`src/rtl/uart_rx.sv`:
```
// ---------------------------------------------------------------------------
// uart_rx -- 8N1-style UART receive deserializer.
//
// The serial line is oversampled with the system clock. A falling edge on
// the synchronized line starts a frame; the start bit is re-checked at its
// midpoint, and then every data bit and the stop bit is sampled one full bit
// period after the previous sample, which lands near the middle of each bit.
//
// Ports:
//   clk          system clock, all logic on posedge
//   arstn        asynchronous active-low reset
//   rx_i         asynchronous serial line, idles high
//   valid_o      one-cycle pulse: data_o holds a newly received word
//   data_o       last good word, held until the next valid_o
//   frame_err_o  one-cycle pulse: stop bit was sampled low
//   busy_o       high whenever the receiver is not idle
//
// Output handshake: valid_o is a push-only strobe with no ready/backpressure.
// The downstream FIFO must take data_o in the cycle valid_o is high; a word
// is never repeated or held for acceptance.
// ---------------------------------------------------------------------------
module uart_rx #(
  parameter int CLK_FREQ = 50_000_000,
  parameter int BAUD     = 115200,
  parameter int WIDTH    = 8
) (
  input  logic             clk,
  input  logic             arstn,
  input  logic             rx_i,
  output logic             valid_o,
  output logic [WIDTH-1:0] data_o,
  output logic             frame_err_o,
  output logic             busy_o
);

  localparam int CLKS_PER_BIT = CLK_FREQ / BAUD;
  localparam int HALF         = CLKS_PER_BIT / 2;
  localparam int CNT_W        = (CLKS_PER_BIT > 1) ? $clog2(CLKS_PER_BIT) : 1;
  localparam int IDX_W        = (WIDTH > 1) ? $clog2(WIDTH) : 1;

  // Fewer than 4 clocks per bit leaves no room to find a bit midpoint.
  generate
    if (CLKS_PER_BIT < 4) begin : g_bad_baud
      $error("uart_rx: CLKS_PER_BIT=%0d is below the minimum of 4", CLKS_PER_BIT);
    end
  endgenerate

  typedef enum logic [2:0] {
    S_IDLE  = 3'd0,
    S_START = 3'd1,
    S_DATA  = 3'd2,
    S_STOP  = 3'd3,
    S_BREAK = 3'd4
  } state_t;

  // -------------------------------------------------------------------------
  // Two-flop synchronizer. Both flops reset high (the idle level) so leaving
  // reset can never look like a start edge.
  // -------------------------------------------------------------------------
  logic rx_meta_q;
  logic rx_s_q;

  always_ff @(posedge clk or negedge arstn) begin
    if (!arstn) begin
      rx_meta_q <= 1'b1;
      rx_s_q    <= 1'b1;
    end else begin
      rx_meta_q <= rx_i;
      rx_s_q    <= rx_meta_q;
    end
  end

  // -------------------------------------------------------------------------
  // Receive FSM
  // -------------------------------------------------------------------------
  state_t             state_q, state_d;
  logic [CNT_W-1:0]   cnt_q,   cnt_d;
  logic [IDX_W-1:0]   idx_q,   idx_d;
  logic [WIDTH-1:0]   shift_q, shift_d;
  logic [WIDTH-1:0]   data_q,  data_d;
  logic               valid_q, valid_d;
  logic               ferr_q,  ferr_d;

  always_ff @(posedge clk or negedge arstn) begin
    if (!arstn) begin
      state_q <= S_IDLE;
      cnt_q   <= '0;
      idx_q   <= '0;
      shift_q <= '0;
      data_q  <= '0;
      valid_q <= 1'b0;
      ferr_q  <= 1'b0;
    end else begin
      state_q <= state_d;
      cnt_q   <= cnt_d;
      idx_q   <= idx_d;
      shift_q <= shift_d;
      data_q  <= data_d;
      valid_q <= valid_d;
      ferr_q  <= ferr_d;
    end
  end

  always_comb begin
    state_d = state_q;
    cnt_d   = cnt_q;
    idx_d   = idx_q;
    shift_d = shift_q;
    data_d  = data_q;
    valid_d = 1'b0;
    ferr_d  = 1'b0;

    unique case (state_q)
      S_IDLE: begin
        cnt_d = '0;
        if (!rx_s_q) begin
          state_d = S_START;
        end
      end

      // Re-check the start bit half a bit in; a line that is already high
      // again was a glitch and is dropped silently.
      S_START: begin
        if (cnt_q == CNT_W'(HALF - 1)) begin
          cnt_d = '0;
          if (!rx_s_q) begin
            state_d = S_DATA;
            idx_d   = '0;
          end else begin
            state_d = S_IDLE;
          end
        end else begin
          cnt_d = cnt_q + CNT_W'(1);
        end
      end

      // Sampling is now phase-locked to the start-bit midpoint, so one full
      // bit period later is the middle of the next bit. LSB arrives first.
      S_DATA: begin
        if (cnt_q == CNT_W'(CLKS_PER_BIT - 1)) begin
          cnt_d          = '0;
          shift_d[idx_q] = rx_s_q;
          if (idx_q == IDX_W'(WIDTH - 1)) begin
            state_d = S_STOP;
          end else begin
            idx_d = idx_q + IDX_W'(1);
          end
        end else begin
          cnt_d = cnt_q + CNT_W'(1);
        end
      end

      // Leaving at mid-stop-bit gives half a bit of slack to catch the next
      // start edge, which is what allows gapless back-to-back frames.
      S_STOP: begin
        if (cnt_q == CNT_W'(CLKS_PER_BIT - 1)) begin
          cnt_d = '0;
          if (rx_s_q) begin
            valid_d = 1'b1;
            data_d  = shift_q;
            state_d = S_IDLE;
          end else begin
            ferr_d  = 1'b1;
            state_d = S_BREAK;
          end
        end else begin
          cnt_d = cnt_q + CNT_W'(1);
        end
      end

      // A line stuck low (break condition) must return high before another
      // start bit is accepted, otherwise it would decode as endless 0x00.
      S_BREAK: begin
        cnt_d = '0;
        if (rx_s_q) begin
          state_d = S_IDLE;
        end
      end

      default: begin
        state_d = S_IDLE;
        cnt_d   = '0;
      end
    endcase
  end

  assign valid_o     = valid_q;
  assign data_o      = data_q;
  assign frame_err_o = ferr_q;
  assign busy_o      = (state_q != S_IDLE);

endmodule

```
`config.mk`:
```
export PLATFORM = asap7
export DESIGN_NAME = uart_rx
export DESIGN_NICKNAME = d
export VERILOG_FILES = /design/src/rtl/uart_rx.sv
export SDC_FILE = /design/constraint.sdc
export NUM_CORES = 1
export LEC_CHECK = 0
export BUFFER_PORTS_ARGS = -buffer_cell BUFx3_ASAP7_75t_R
export CELL_PAD_IN_SITES_DETAIL_PLACEMENT = 2
export CELL_PAD_IN_SITES_GLOBAL_PLACEMENT = 2
export CORE_MARGIN = 1.2
export CORE_UTILIZATION = 42
export CORNER = TC
export CTS_CLUSTER_SIZE = 25
export DETAILED_ROUTE_END_ITERATION = 12
export GPL_TIMING_DRIVEN = 0
export PLACE_DENSITY_LB_ADDON = 0.15
export SYNTH_ARGS = -nofsm -noshare
export SYNTH_HDL_FRONTEND = slang
export SYNTH_SLANG_ARGS = --single-unit
```
`constraint.sdc`:
```
# times in ps, capacitances in fF
create_clock -name clk -period 320 [get_ports clk]
set_input_delay 48 -clock clk [delete_from_list [all_inputs] [get_ports clk]]
set_output_delay 48 -clock clk [all_outputs]
set_load 1 [all_outputs]
```
# ---- After elaboration in Yosys (flattened, before gate mapping)
# Cells that the tools add are included.
dict set report totals {
  reg_bits 35
  latchBits 0
  mem_bits_rw 0
  mem_bits_ro 0
  input_bits 3
  out_inout_bits 11
  elab_cells 63
  n_memories 0
}
dict set report classes {
  add_sub_neg 2
  multipliers 0
  n_div 0
  magnitude_cmp 2
  n_eq_ne 15
  shifts 0
  mux 26
  bitwise_logic 0
  n_reduce_logical 9
}
# op count
set op_table {}
lappend op_table {{3-bit two-way mux} 11}
lappend op_table {{9-bit two-way mux} 2}
lappend op_table {{9-bit one-hot mux with 2 select lines} 1}
lappend op_table {{2-bit != test, second input constant} 8}
lappend op_table {{3-bit one-hot mux with 5 select lines} 1}
lappend op_table {{9-bit by 1-bit adder with 9-bit output, second input constant} 1}
lappend op_table {{9-bit by 8-bit equality test with 1-bit output, second input constant} 1}
lappend op_table {{9-bit equality test, second input constant} 1}
lappend op_table {{8-bit bitwise mux} 1}
lappend op_table {{1-bit two-way mux} 7}
lappend op_table {{3-bit by 2-bit equality test with 1-bit output, second input constant} 2}
lappend op_table {{3-bit equality test, second input constant} 2}
lappend op_table {{3-bit one-hot mux with 2 select lines} 1}
lappend op_table {{6-bit AND reduction} 1}
lappend op_table {{5-bit AND reduction} 1}
lappend op_table {{3-bit by 4-bit less-than comparator with 1-bit output, second input constant} 1}
lappend op_table {{3-bit by 1-bit adder with 3-bit output, second input constant} 1}
lappend op_table {{1-bit demux with 3-bit select} 1}
lappend op_table {{3-bit by 1-bit equality test with 1-bit output, second input constant} 1}
lappend op_table {{3-bit by 1-bit greater-or-equal comparator with 1-bit output, second input constant} 1}
lappend op_table {{3-bit zero test} 1}
lappend op_table {{3-bit AND reduction} 1}
lappend op_table {{3-bit nonzero test} 1}
lappend op_table {{2-bit two-way mux} 1}
lappend op_table {{4 further kinds} 4}

# ---- Logic depth before layout (Yosys ltp)
# Gate-level depths: netlist of the first run.
dict set report logic_depth {
  word_depth 5
  depth_mapped 7
  depth_no_buf 5
}

# ---- Least setup slack after synthesis of the first run
# OpenSTA, ideal clock, no wires.
dict set report synth_timing {
  path_type {flip-flop to flip-flop}
  from {reg cnt_q[0]}
  to {reg cnt_q[8]}
  arrival_ps 254.8
  path_slack_ps 46.5
  path_stages_with_launch 6
  synth_period_minus_slack_ps 273.5
  path_cell_list {DFFASRHQNx1 > OR4x2 > OR4x1 > OR2x2 > XOR2x2 > AND2x2}
}
dict set report synth_via {
  elab_chain_cells 3
}
# element line_no
set synth_lines {}
lappend synth_lines {{start: declaration} 77} ;# logic [CNT_W-1:0] cnt_q, cnt_d;
lappend synth_lines {{start signal: assignment} 95} ;# cnt_q <= cnt_d;
lappend synth_lines {{9-bit by 1-bit adder with 9-bit output, or another cell as far along} {133, 149, 167}}
lappend synth_lines {{9-bit two-way mux, on equally long branches} {124, 140, 156}}
lappend synth_lines {{9-bit one-hot mux with 2 select lines (*)} 113} ;# unique case (state_q)
lappend synth_lines {{named net cnt_d[8]} 77}
# Mark *: on every way through the listed nets, which the timed path passes. The rest lies on a longest branch.
# A chain may end at the register's enable or synchronous reset.

# ---- Final worst setup path of the first run
# Ends and elaborated chain as after synthesis.

==> results of run 1 <==
cell type report:
cell class | instances | area, um2 | share of cell area [%]
Sequential cell | 35 | 13.3 | 41.4
Tie cell | 35 | 1.53 | 4.78
Clock buffer | 7 | 0.744 | 2.32
Timing Repair Buffer | 14 | 1.21 | 3.78
Multi-Input combinational cell | 110 | 11.5 | 36.0
Buffer | 8 | 1.11 | 3.46
Tap cell | 58 | 1.69 | 5.28
Inverter | 21 | 0.948 | 2.96
synth_stat cells (all sizes together):
cell type | instances | share of area (%)
NOR3 | 3 | 1.8
OA22 | 1 | 0.54
INV | 21 | 3.5
XOR2 | 3 | 1.8
OR2 | 6 | 2.1
AND4 | 3 | 1.1
DFFASRHQN | 35 | 49
AND3 | 6 | 2.0
OA21 | 11 | 4.2
AOI21 | 1 | 0.43
AND2 | 13 | 6.0
AO22 | 1 | 0.49
OAI22 | 1 | 0.54
TIEHI | 1 | 0.16
OAI21 | 11 | 4.8
OR3 | 14 | 4.6
OR4 | 6 | 2.4
BUF | 8 | 4.1
NAND2 | 19 | 6.2
OA211 | 1 | 0.43
OR5 | 3 | 1.3
NOR2 | 3 | 0.98
AO21 | 4 | 1.3
logic make-up (layout without fill, tap and decap cells):
family | Yosys count | after routing
other cells | 1 | 35
compound gates | 31 | 31
simple gates | 76 | 76
buf+inv | 29 | 50
flops | 35 | 35
xor+xnor | 3 | 3
state kept, by name, summed over array words and instances, names as in the netlist:
name / cells
cnt_q: 9
data_o: 8
frame_err_o: 1
idx_q: 3
rx_meta_q: 1
rx_s_q: 1
shift_q: 8
state_q: 3
valid_o: 1
worst max-delay path, delay by kind of cell (launching register included):
family / cells / cell delay [ps]
flops: 1 / 85
simple gates: 4 / 161
xor+xnor: 1 / 34
timing repair:
item,4_1_cts,5_1_grt
hold buffers,1,0
setup buffers,0,0
endpoints found under the setup margin,0,0
hold endpoints to repair,1,0
per-stage QoR:
step | instance area [um2] | hold WS [ps] | cells
finish | 32.0 | 5.68 | 288
global route | 32.0 | 3.14 | 288
CTS | 32.0 | 5.32 | 288
detailed placement | 31.2 | 48.2 | 280
global placement | 31.2 | 47.0 | 280
floorplan | 28.4 | 21.3 | 209
layer usage:
| layer | share of wire (%) | vias up | global-route usage (%) |
|---|---|---|---|
| M6 | 0 | 0 | 0 |
| M3 | 54 | 43 | 12.5 |
| M4 | 3.4 | 12 | 1.65 |
| M1 | - | 653 | - |
| M5 | 2.2 | 0 | 1.68 |
| M7 | 0 | - | 0 |
| M2 | 40 | 968 | 12.4 |
final timing paths:
| kind | startpoint | end | cells after the start |
|---|---|---|---|
| hold reg to reg | rx_meta_q | rx_s_q | 1 |
| hold / removal | arstn | cnt_q[5] | 1 |
| max in group asynchronous | arstn | rx_meta_q | 1 |
| min in group clk | rx_i | rx_meta_q | 2 |
| setup / recovery | cnt_q[0] | cnt_q[8] | 5 |
| setup reg to reg | cnt_q[0] | cnt_q[8] | 5 |
power breakdown:
| group | internal, mW | leakage [nW] | total (mW) | switching [mW] |
|---|---|---|---|---|
| Combinational | 0.00132 | 21.7 | 0.00790 | 0.00656 |
| Clock | 0.0394 | 0.887 | 0.0794 | 0.0400 |
| Sequential | 0.0747 | 5.19 | 0.0750 | 0.000260 |
| Total | 0.115 | 27.8 | 0.162 | 0.0468 |
==> impl_metrics.tcl, run 1 <==
set metrics [dict create \
    die_w_um 10.4 \
    synth_fa_ha_area_share_pct 0 \
    status "finished clean" \
    ys_seq_area_share_pct 49.3 \
    die_height_um 10.4 \
    cts_tree "done" \
    cap_violations 0 \
    grt_pass1_vias 1695 \
    finalCritPeriodShare_pct 92.9 \
    final_cell_mix "DFFASRHQNx1, TIEHIx1, INVx1, NAND2x1" \
    max_stage_delay_ps 85 \
    pre_cts_ws_ps 30.9 \
    num_vias 1676 \
    cts_buffer_depth 2 \
    cts.sinks 35 \
    layout.nets 233 \
    gp_congestion 0.549 \
    worstPathRequired_ps 354 \
    ir_drop_v 0.00129 \
    floorplan.initialDensity_pct 43.3 \
    clk_latency_ps 50 \
    synth_comb_area_leader "simple AND/OR/NAND/NOR gates" \
    h-tree-depth 2 \
    synth.distinct_cells 28 \
    syn_avg_cell_area_um2 0.154 \
    fillers 416 \
    dieArea_um2 108 \
    io-pin-count 14 \
    setup_viol 0 \
    drt-pass1-iter-count 2 \
    critical-path-slowest-cell "DFFASRHQNx1" \
    hold_violations 0 \
    grt_setup_unrepaired "no" \
    start_kind "flip-flop" \
    route.detailed.drc 0 \
    rrSetupSlack_ps 23 \
    drive_gt1_share_pct 30.0 \
    power_per_cell_area_nw_per_um2 5070 \
    max_slew.worst_pin.slew_ps 106 \
    finalPower_uw 162 \
    core_um2 62.2 \
    grt_max_degree 36 \
    m3_length_um 267 \
    cts_made_buffers 5 \
    crit_arrival_ps 331 \
    wire_per_inst_um 1.73 \
    setup_ws_ps 22.8 \
    max_freq_ghz 3.36 \
    fin_worst_skew_ps 4.27 \
    relSlewSlack_pct 66.8 \
    area_growth_pct 19.1 \
    rows 29 \
    cts_resized 0 \
    synth_compound_area_share_pct 12.7 \
    slew_viol_final 0 \
    synth_area_um2 26.9 \
    synth-seq-cells 35 \
    yosys.area_share.simple_pct 28.4 \
    grt_pass1_wl_um 815 \
    crit_fanout 6 \
    crit_type "flip-flop to flip-flop" \
    ys_warn_count 1 \
    synth_xor_area_share_pct 1.79 \
    track_usage_pct 5.83 \
    ant_nets 0 \
    num_antenna_cells 0 \
    port_buffers 13 \
    tns_ps 0 \
    wirelength_um 497 \
    leakagePower_nw 27.8 \
    dpl.hpwl_um 383 \
    final_core_util_pct 51.5 \
    synth_cells 175 \
    hold_class "primary input to asynchronous set/reset pin" \
    m2_length_um 200 \
    drt-initial-drc-count 47 \
    wl_m4_um 17 \
    grt_overflow 0 \
    viasPerCell 5.82 \
    cts_root_buf "BUFx2" \
    clkTransAtPathRegs_ps 30 \
    path_cells "OR4x2, OR4x1, OR2x2, XOR2x2, AND2x2" \
    cp-end-kind "flip-flop" \
    fin_crit_ps 297 \
]
(Power assumes the default switching activity.)
==> inputs of run 2 (changes only) <==
--- a/config.mk
+++ b/config.mk
@@ -5,11 +5,13 @@
 export SDC_FILE = /design/constraint.sdc
 export NUM_CORES = 1
 export LEC_CHECK = 0
+export ABC_AREA = 1
 export BUFFER_PORTS_ARGS = -buffer_cell BUFx3_ASAP7_75t_R
 export CELL_PAD_IN_SITES_DETAIL_PLACEMENT = 2
 export CELL_PAD_IN_SITES_GLOBAL_PLACEMENT = 2
+export CORE_ASPECT_RATIO = 0.6
 export CORE_MARGIN = 1.2
-export CORE_UTILIZATION = 42
+export CORE_UTILIZATION = 41
 export CORNER = TC
 export CTS_CLUSTER_SIZE = 25
 export DETAILED_ROUTE_END_ITERATION = 12
==> impl_metrics.tcl, run 2 <==
set metrics [dict create \
    area_growth_pct 16.1 \
    multi_input_area_um2 15.2 \
    cts_root_buf "BUFx4" \
    drive_gt1_share_pct 18.7 \
    cts_made_buffers 5 \
    finalPower_uw 179 \
    num_vias 2015 \
    route.detailed.drc 0 \
    fin_crit_ps 288 \
    die_w_um 13.7 \
    cpMostUsedCell "NOR2x2" \
    ys_warn_count 1 \
    m3_length_um 239 \
    clkTransAtPathRegs_ps 22 \
    layout_commonest_cell "INVx1" \
    grt_overflow 0 \
    startpoint "cnt_q[3]" \
    crit_arrival_ps 327 \
    floorplan.initialDensity_pct 43.0 \
    leakagePower_nw 28.4 \
    dpl_cell_area_um2 35.2 \
    top_layer "M5" \
    viasPerCell 6.07 \
    tns_ps 0 \
    synth_top_area_share_pct 42.6 \
    max_stage_delay_ps 83 \
    grt_pass1_vias 1973 \
    hold_class "primary input to asynchronous set/reset pin" \
    num_antenna_cells 0 \
    drt-initial-drc-count 24 \
    final_core_util_pct 50.0 \
    core_um2 72.4 \
    relSlewSlack_pct 64.5 \
    fin_worst_skew_ps 3.35 \
    layout.nets 286 \
    synth_area_leaders "DFFASRHQNx1, NOR2x1, NAND2x1" \
    port_buffers 13 \
    yosys_most_used_dff "DFFASRHQNx1" \
    rows 24 \
    clk_latency_ps 55 \
    largest_register_ffs 9 \
    grt_pass1_wl_um 982 \
    setup_viol 0 \
    synth-seq-cells 35 \
    crit_end "data_o[5]" \
    h-tree-depth 2 \
    die_height_um 9.15 \
    ir_drop_v 0.00265 \
    cts_buffer_depth 2 \
    wl_m4_um 36 \
    io-pin-count 14 \
    start_kind "flip-flop" \
    ys_seq_area_share_pct 42.6 \
    cp-end-kind "flip-flop" \
    power_per_cell_area_nw_per_um2 4950 \
    cts.sinks 35 \
    r2r_start "cnt_q[3]" \
    track_usage_pct 6.20 \
    final_cell_mix "INVx1, DFFASRHQNx1, TIEHIx1, NOR2x1, NAND2x1" \
    synth_cells 228 \
    wire_per_inst_um 1.76 \
    grt_max_degree 36 \
    critical-path-slowest-cell "DFFASRHQNx1" \
    max_freq_ghz 3.47 \
    drt-pass1-iter-count 3 \
    crit_type "flip-flop to flip-flop" \
    cts_tree "done" \
    synth_common_cells "INVx1, DFFASRHQNx1, NOR2x1" \
    crit_fanout 10 \
    ys_async_sr_fraction_pct 100 \
    wirelength_um 585 \
    gp_congestion 0.540 \
    grt_setup_unrepaired "no" \
    fillers 497 \
    syn_avg_cell_area_um2 0.137 \
    synth.distinct_cells 27 \
    dpl.hpwl_um 466 \
    top_register "cnt_q" \
    synth.most_common_cell "INVx1" \
    design_area_um2 36.2 \
    r2r.worst_path.cells 7 \
    ant_nets 0 \
    m2_length_um 300 \
    timing.rr.end "data_o[5]" \
    hold_violations 0 \
    yosysTopAreaCell "DFFASRHQNx1" \
    regArea_um2 13.3 \
    slew_viol_final 0 \
    status "finished clean" \
    synth_area_um2 31.2 \
    cap_violations 0 \
    dieArea_um2 125 \
    finalCritPeriodShare_pct 90.1 \
    path_cells "NAND2x2, NOR2x2, NAND3x2, NOR2x2, BUFx12f, NOR2x1, AO21x2" \
    rrSetupSlack_ps 32 \
    post_cts.repair.setup_buffers 0 \
    worstPathRequired_ps 358 \
    max_slew.worst_pin.slew_ps 114 \
]
run 2: cell types whose count changed after synthesis, sizes merged, moves of 5 or more:
cell   before  now
AOI21       1    8
AND3        6   12
NAND3       0    8
INV        21   49
AO21        4   12
NOR2        3   35
OA21       11    1
NAND2      19   27
OR3        14    0
NOR3        3   10
BUF         8    3
OR2         6    0
AND2       13    7
OR4         6    1
run 2: worst min path at each step:
stage                     startpoint          end  slack, ps  depth (start not counted)
after CTS                      arstn     cnt_q[8]          5                          1
final                          arstn     cnt_q[8]          4                          1
after global placement     rx_meta_q       rx_s_q         47                          1
after global routing           arstn  frame_err_o          5                          1
after floorplan                arstn    rx_meta_q         21                          0
after detailed placement   rx_meta_q       rx_s_q         51                          1
run 2: layout make-up:
cell class | count | share of cell area (%)
multi-input cells | 140 | 42.0
flip-flops and latches | 35 | 36.6
inverters | 49 | 6.12
tie cells | 35 | 4.23
well taps | 48 | 3.87
repair buffers | 14 | 3.34
clock buffers | 8 | 2.58
plain buffers | 3 | 1.21
run 2: what timing repair did:
action | in CTS | in global routing
endpoints found under the hold margin | 1 | 0
gates resized for setup | 0 | 0
hold buffers | 1 | 0
endpoints found under the setup margin | 0 | 0
run 2: kinds of logic after synthesis:
logic type                share of synthesized area (%)
xor gates and xnor gates                           2.06
AOI/OAI and AO/OA                                  12.1
other                                             0.140
DFF                                                42.6
buffers and inverters                              8.51
and+or+nand+nor                                    34.7
run 2: metrics by stage:
| stage | setup WS [ps] | hold slack, ps | instances |
|---|---|---|---|
| after floorplan | 63.0 | 21.3 | 262 |
| after global placement | 41.5 | 46.7 | 323 |
| after detailed placement | 39.2 | 50.5 | 323 |
| after CTS | 34.0 | 5.04 | 332 |
| after global routing | 22.3 | 4.59 | 332 |
| final | 31.7 | 3.90 | 332 |
run 2: worst max-delay path, delay by kind of cell (launching register included):
| family | cells | cell delay, ps |
|---|---|---|
| AO/OA/AOI/OAI | 1 | 17 |
| buffers and inverters | 1 | 30 |
| flip-flops | 1 | 83 |
| AND/OR/NAND/NOR | 5 | 135 |
run 2: metal layers:
layer  vias up  track usage (%)
M4          10             2.04
M2        1164             17.2
M5           0             1.34
M3          69             10.0
M7           -                0
M6           0                0
M1         772                -
run 2: power by group:
part | switching (mW) | internal (mW) | total, mW
combinational | 0.00731 | 0.00131 | 0.00865
clock | 0.0433 | 0.0521 | 0.0954
sequential | 0.000129 | 0.0750 | 0.0751
==> inputs of run 3 (changes only) <==
--- a/config.mk
+++ b/config.mk
@@ -5,18 +5,18 @@
 export SDC_FILE = /design/constraint.sdc
 export NUM_CORES = 1
 export LEC_CHECK = 0
-export ABC_AREA = 1
 export BUFFER_PORTS_ARGS = -buffer_cell BUFx3_ASAP7_75t_R
 export CELL_PAD_IN_SITES_DETAIL_PLACEMENT = 2
 export CELL_PAD_IN_SITES_GLOBAL_PLACEMENT = 2
 export CORE_ASPECT_RATIO = 0.6
 export CORE_MARGIN = 1.2
-export CORE_UTILIZATION = 41
+export CORE_UTILIZATION = 42
 export CORNER = TC
 export CTS_CLUSTER_SIZE = 25
 export DETAILED_ROUTE_END_ITERATION = 12
 export GPL_TIMING_DRIVEN = 0
 export PLACE_DENSITY_LB_ADDON = 0.15
+export REMOVE_ABC_BUFFERS = 1
 export SYNTH_ARGS = -nofsm -noshare
 export SYNTH_HDL_FRONTEND = slang
 export SYNTH_SLANG_ARGS = --single-unit
==> impl_metrics.tcl, run 3 (synthesized netlist as in run 1, its figures left out) <==
set metrics [dict create \
    wl_m4_um 25 \
    cts.sinks 35 \
    layout.nets 225 \
    ir_drop_v 0.00303 \
    grt_pass1_vias 1611 \
    dpl.hpwl_um 354 \
    wirelength_um 473 \
    io-pin-count 14 \
    rows 22 \
    port_buffers 13 \
    power_per_cell_area_nw_per_um2 5480 \
    hold_class "primary input to asynchronous set/reset pin" \
    ant_nets 0 \
    cts_tree "done" \
    fin_worst_skew_ps 5.07 \
    largest_register_ffs 9 \
    cts_root_buf "BUFx2" \
    drt-initial-drc-count 54 \
    tns_ps 0 \
    crit_fanout 9 \
    top_register "cnt_q" \
    leakagePower_nw 25.0 \
    crit_type "flip-flop to flip-flop" \
    wire_per_inst_um 1.77 \
    cts_made_buffers 5 \
    regArea_um2 13.3 \
    worstPathRequired_ps 371 \
    max_slew.worst_pin.slew_ps 155 \
    gp_congestion 0.540 \
    clkTransAtPathRegs_ps 35 \
    cap_violations 0 \
    grt_pass1_wl_um 803 \
    num_vias 1640 \
    design_area_um2 30.6 \
    viasPerCell 6.14 \
    floorplan.initialDensity_pct 44.1 \
    slew_viol_final 0 \
    route.detailed.drc 0 \
    core_um2 60.9 \
    post_cts.repair.setup_buffers 0 \
    num_antenna_cells 0 \
    finalCritPeriodShare_pct 96.4 \
    fillers 402 \
    start_kind "flip-flop" \
    setup_viol 0 \
    clk_latency_ps 52 \
    die_w_um 12.7 \
    drive_gt1_share_pct 28.7 \
    hold_violations 0 \
    die_height_um 8.60 \
    max_freq_ghz 3.24 \
    grt_setup_unrepaired "no" \
    relSlewSlack_pct 51.7 \
    grt_max_degree 36 \
    m2_length_um 223 \
    m3_length_um 216 \
    grt_overflow 0 \
    drt-pass1-iter-count 4 \
    final_cell_mix "DFFASRHQNx1, TIEHIx1, INVx1, NAND2x1, OR3x1" \
    cp-end-kind "flip-flop" \
    h-tree-depth 2 \
    track_usage_pct 5.53 \
    status "finished clean" \
    fin_crit_ps 309 \
    area_growth_pct 13.8 \
    crit_arrival_ps 359 \
    dpl_cell_area_um2 29.7 \
    dieArea_um2 109 \
    multi_input_area_um2 11.5 \
    cts_buffer_depth 2 \
]
-- run 3: cell type report --
cell class	count	share of cell area (%)
Clock buffer	7	2.43
Clock inverter	1	0.238
Inverter	21	3.10
Multi-Input combinational cell	110	37.7
Sequential cell	35	43.4
Tap cell	44	4.19
Tie cell	35	5.00
Timing Repair Buffer	14	3.95
-- run 3: critical path, cell delays in order, from the launching register on --
cell	delay [ps]
DFFASRHQNx1	85
OR4x1	71
OR5x2	86
OR3x1	39
AND2x4	21
-- run 3: per-layer routing --
metal  share of wire, %  GRT usage (%)  up-vias
M7                    0              0        -
M6                    0              0        0
M1                    -              -      638
M5                  1.5          0.860        0
M4                  5.3           1.99       11
M3                   46           10.0       55
M2                   47           14.1      936
-- run 3: path summary, 6_finish.rpt --
check	cells after the start	from	to	slack [ps]
max	4	cnt_q[4]	shift_q[6]	11
min	1	arstn	cnt_q[4]	1
max reg2reg	4	cnt_q[4]	shift_q[6]	11
min reg2reg	1	rx_meta_q	rx_s_q	47
max in group asynchronous	1	arstn	rx_meta_q	253
min in group clk	2	rx_i	rx_meta_q	8
-- run 3: where the power goes --
part	switching, mW	total [mW]	internal [mW]
clock network	0.0447	0.0854	0.0407
registers	0.000298	0.0749	0.0746
logic	0.00652	0.00744	0.000898
total	0.0515	0.168	0.116
-- run 3: through the flow --
stage | power [mW] | hold slack [ps] | cells | worst slack [ps] | util, %
4_1_cts | 0.169 | 4.48 | 267 | 3.19 | 50.2
6_report | 0.168 | 1.39 | 267 | 11.4 | 50.2
2_1_floorplan | 0.0814 | 21.3 | 201 | 35.4 | -
3_5_place_dp | 0.0848 | 48.9 | 258 | 8.32 | 48.7
5_1_grt | 0.174 | 2.51 | 267 | 3.35 | 50.2
3_3_place_gp | 0.0847 | 47.9 | 258 | 13.9 | 48.7
-- run 3: repair_timing --
action | CTS | global route
hold buffers | 1 | 0
resized for setup | 0 | 2
endpoints found under the hold margin | 1 | 0
setup endpoints to repair | 0 | 6
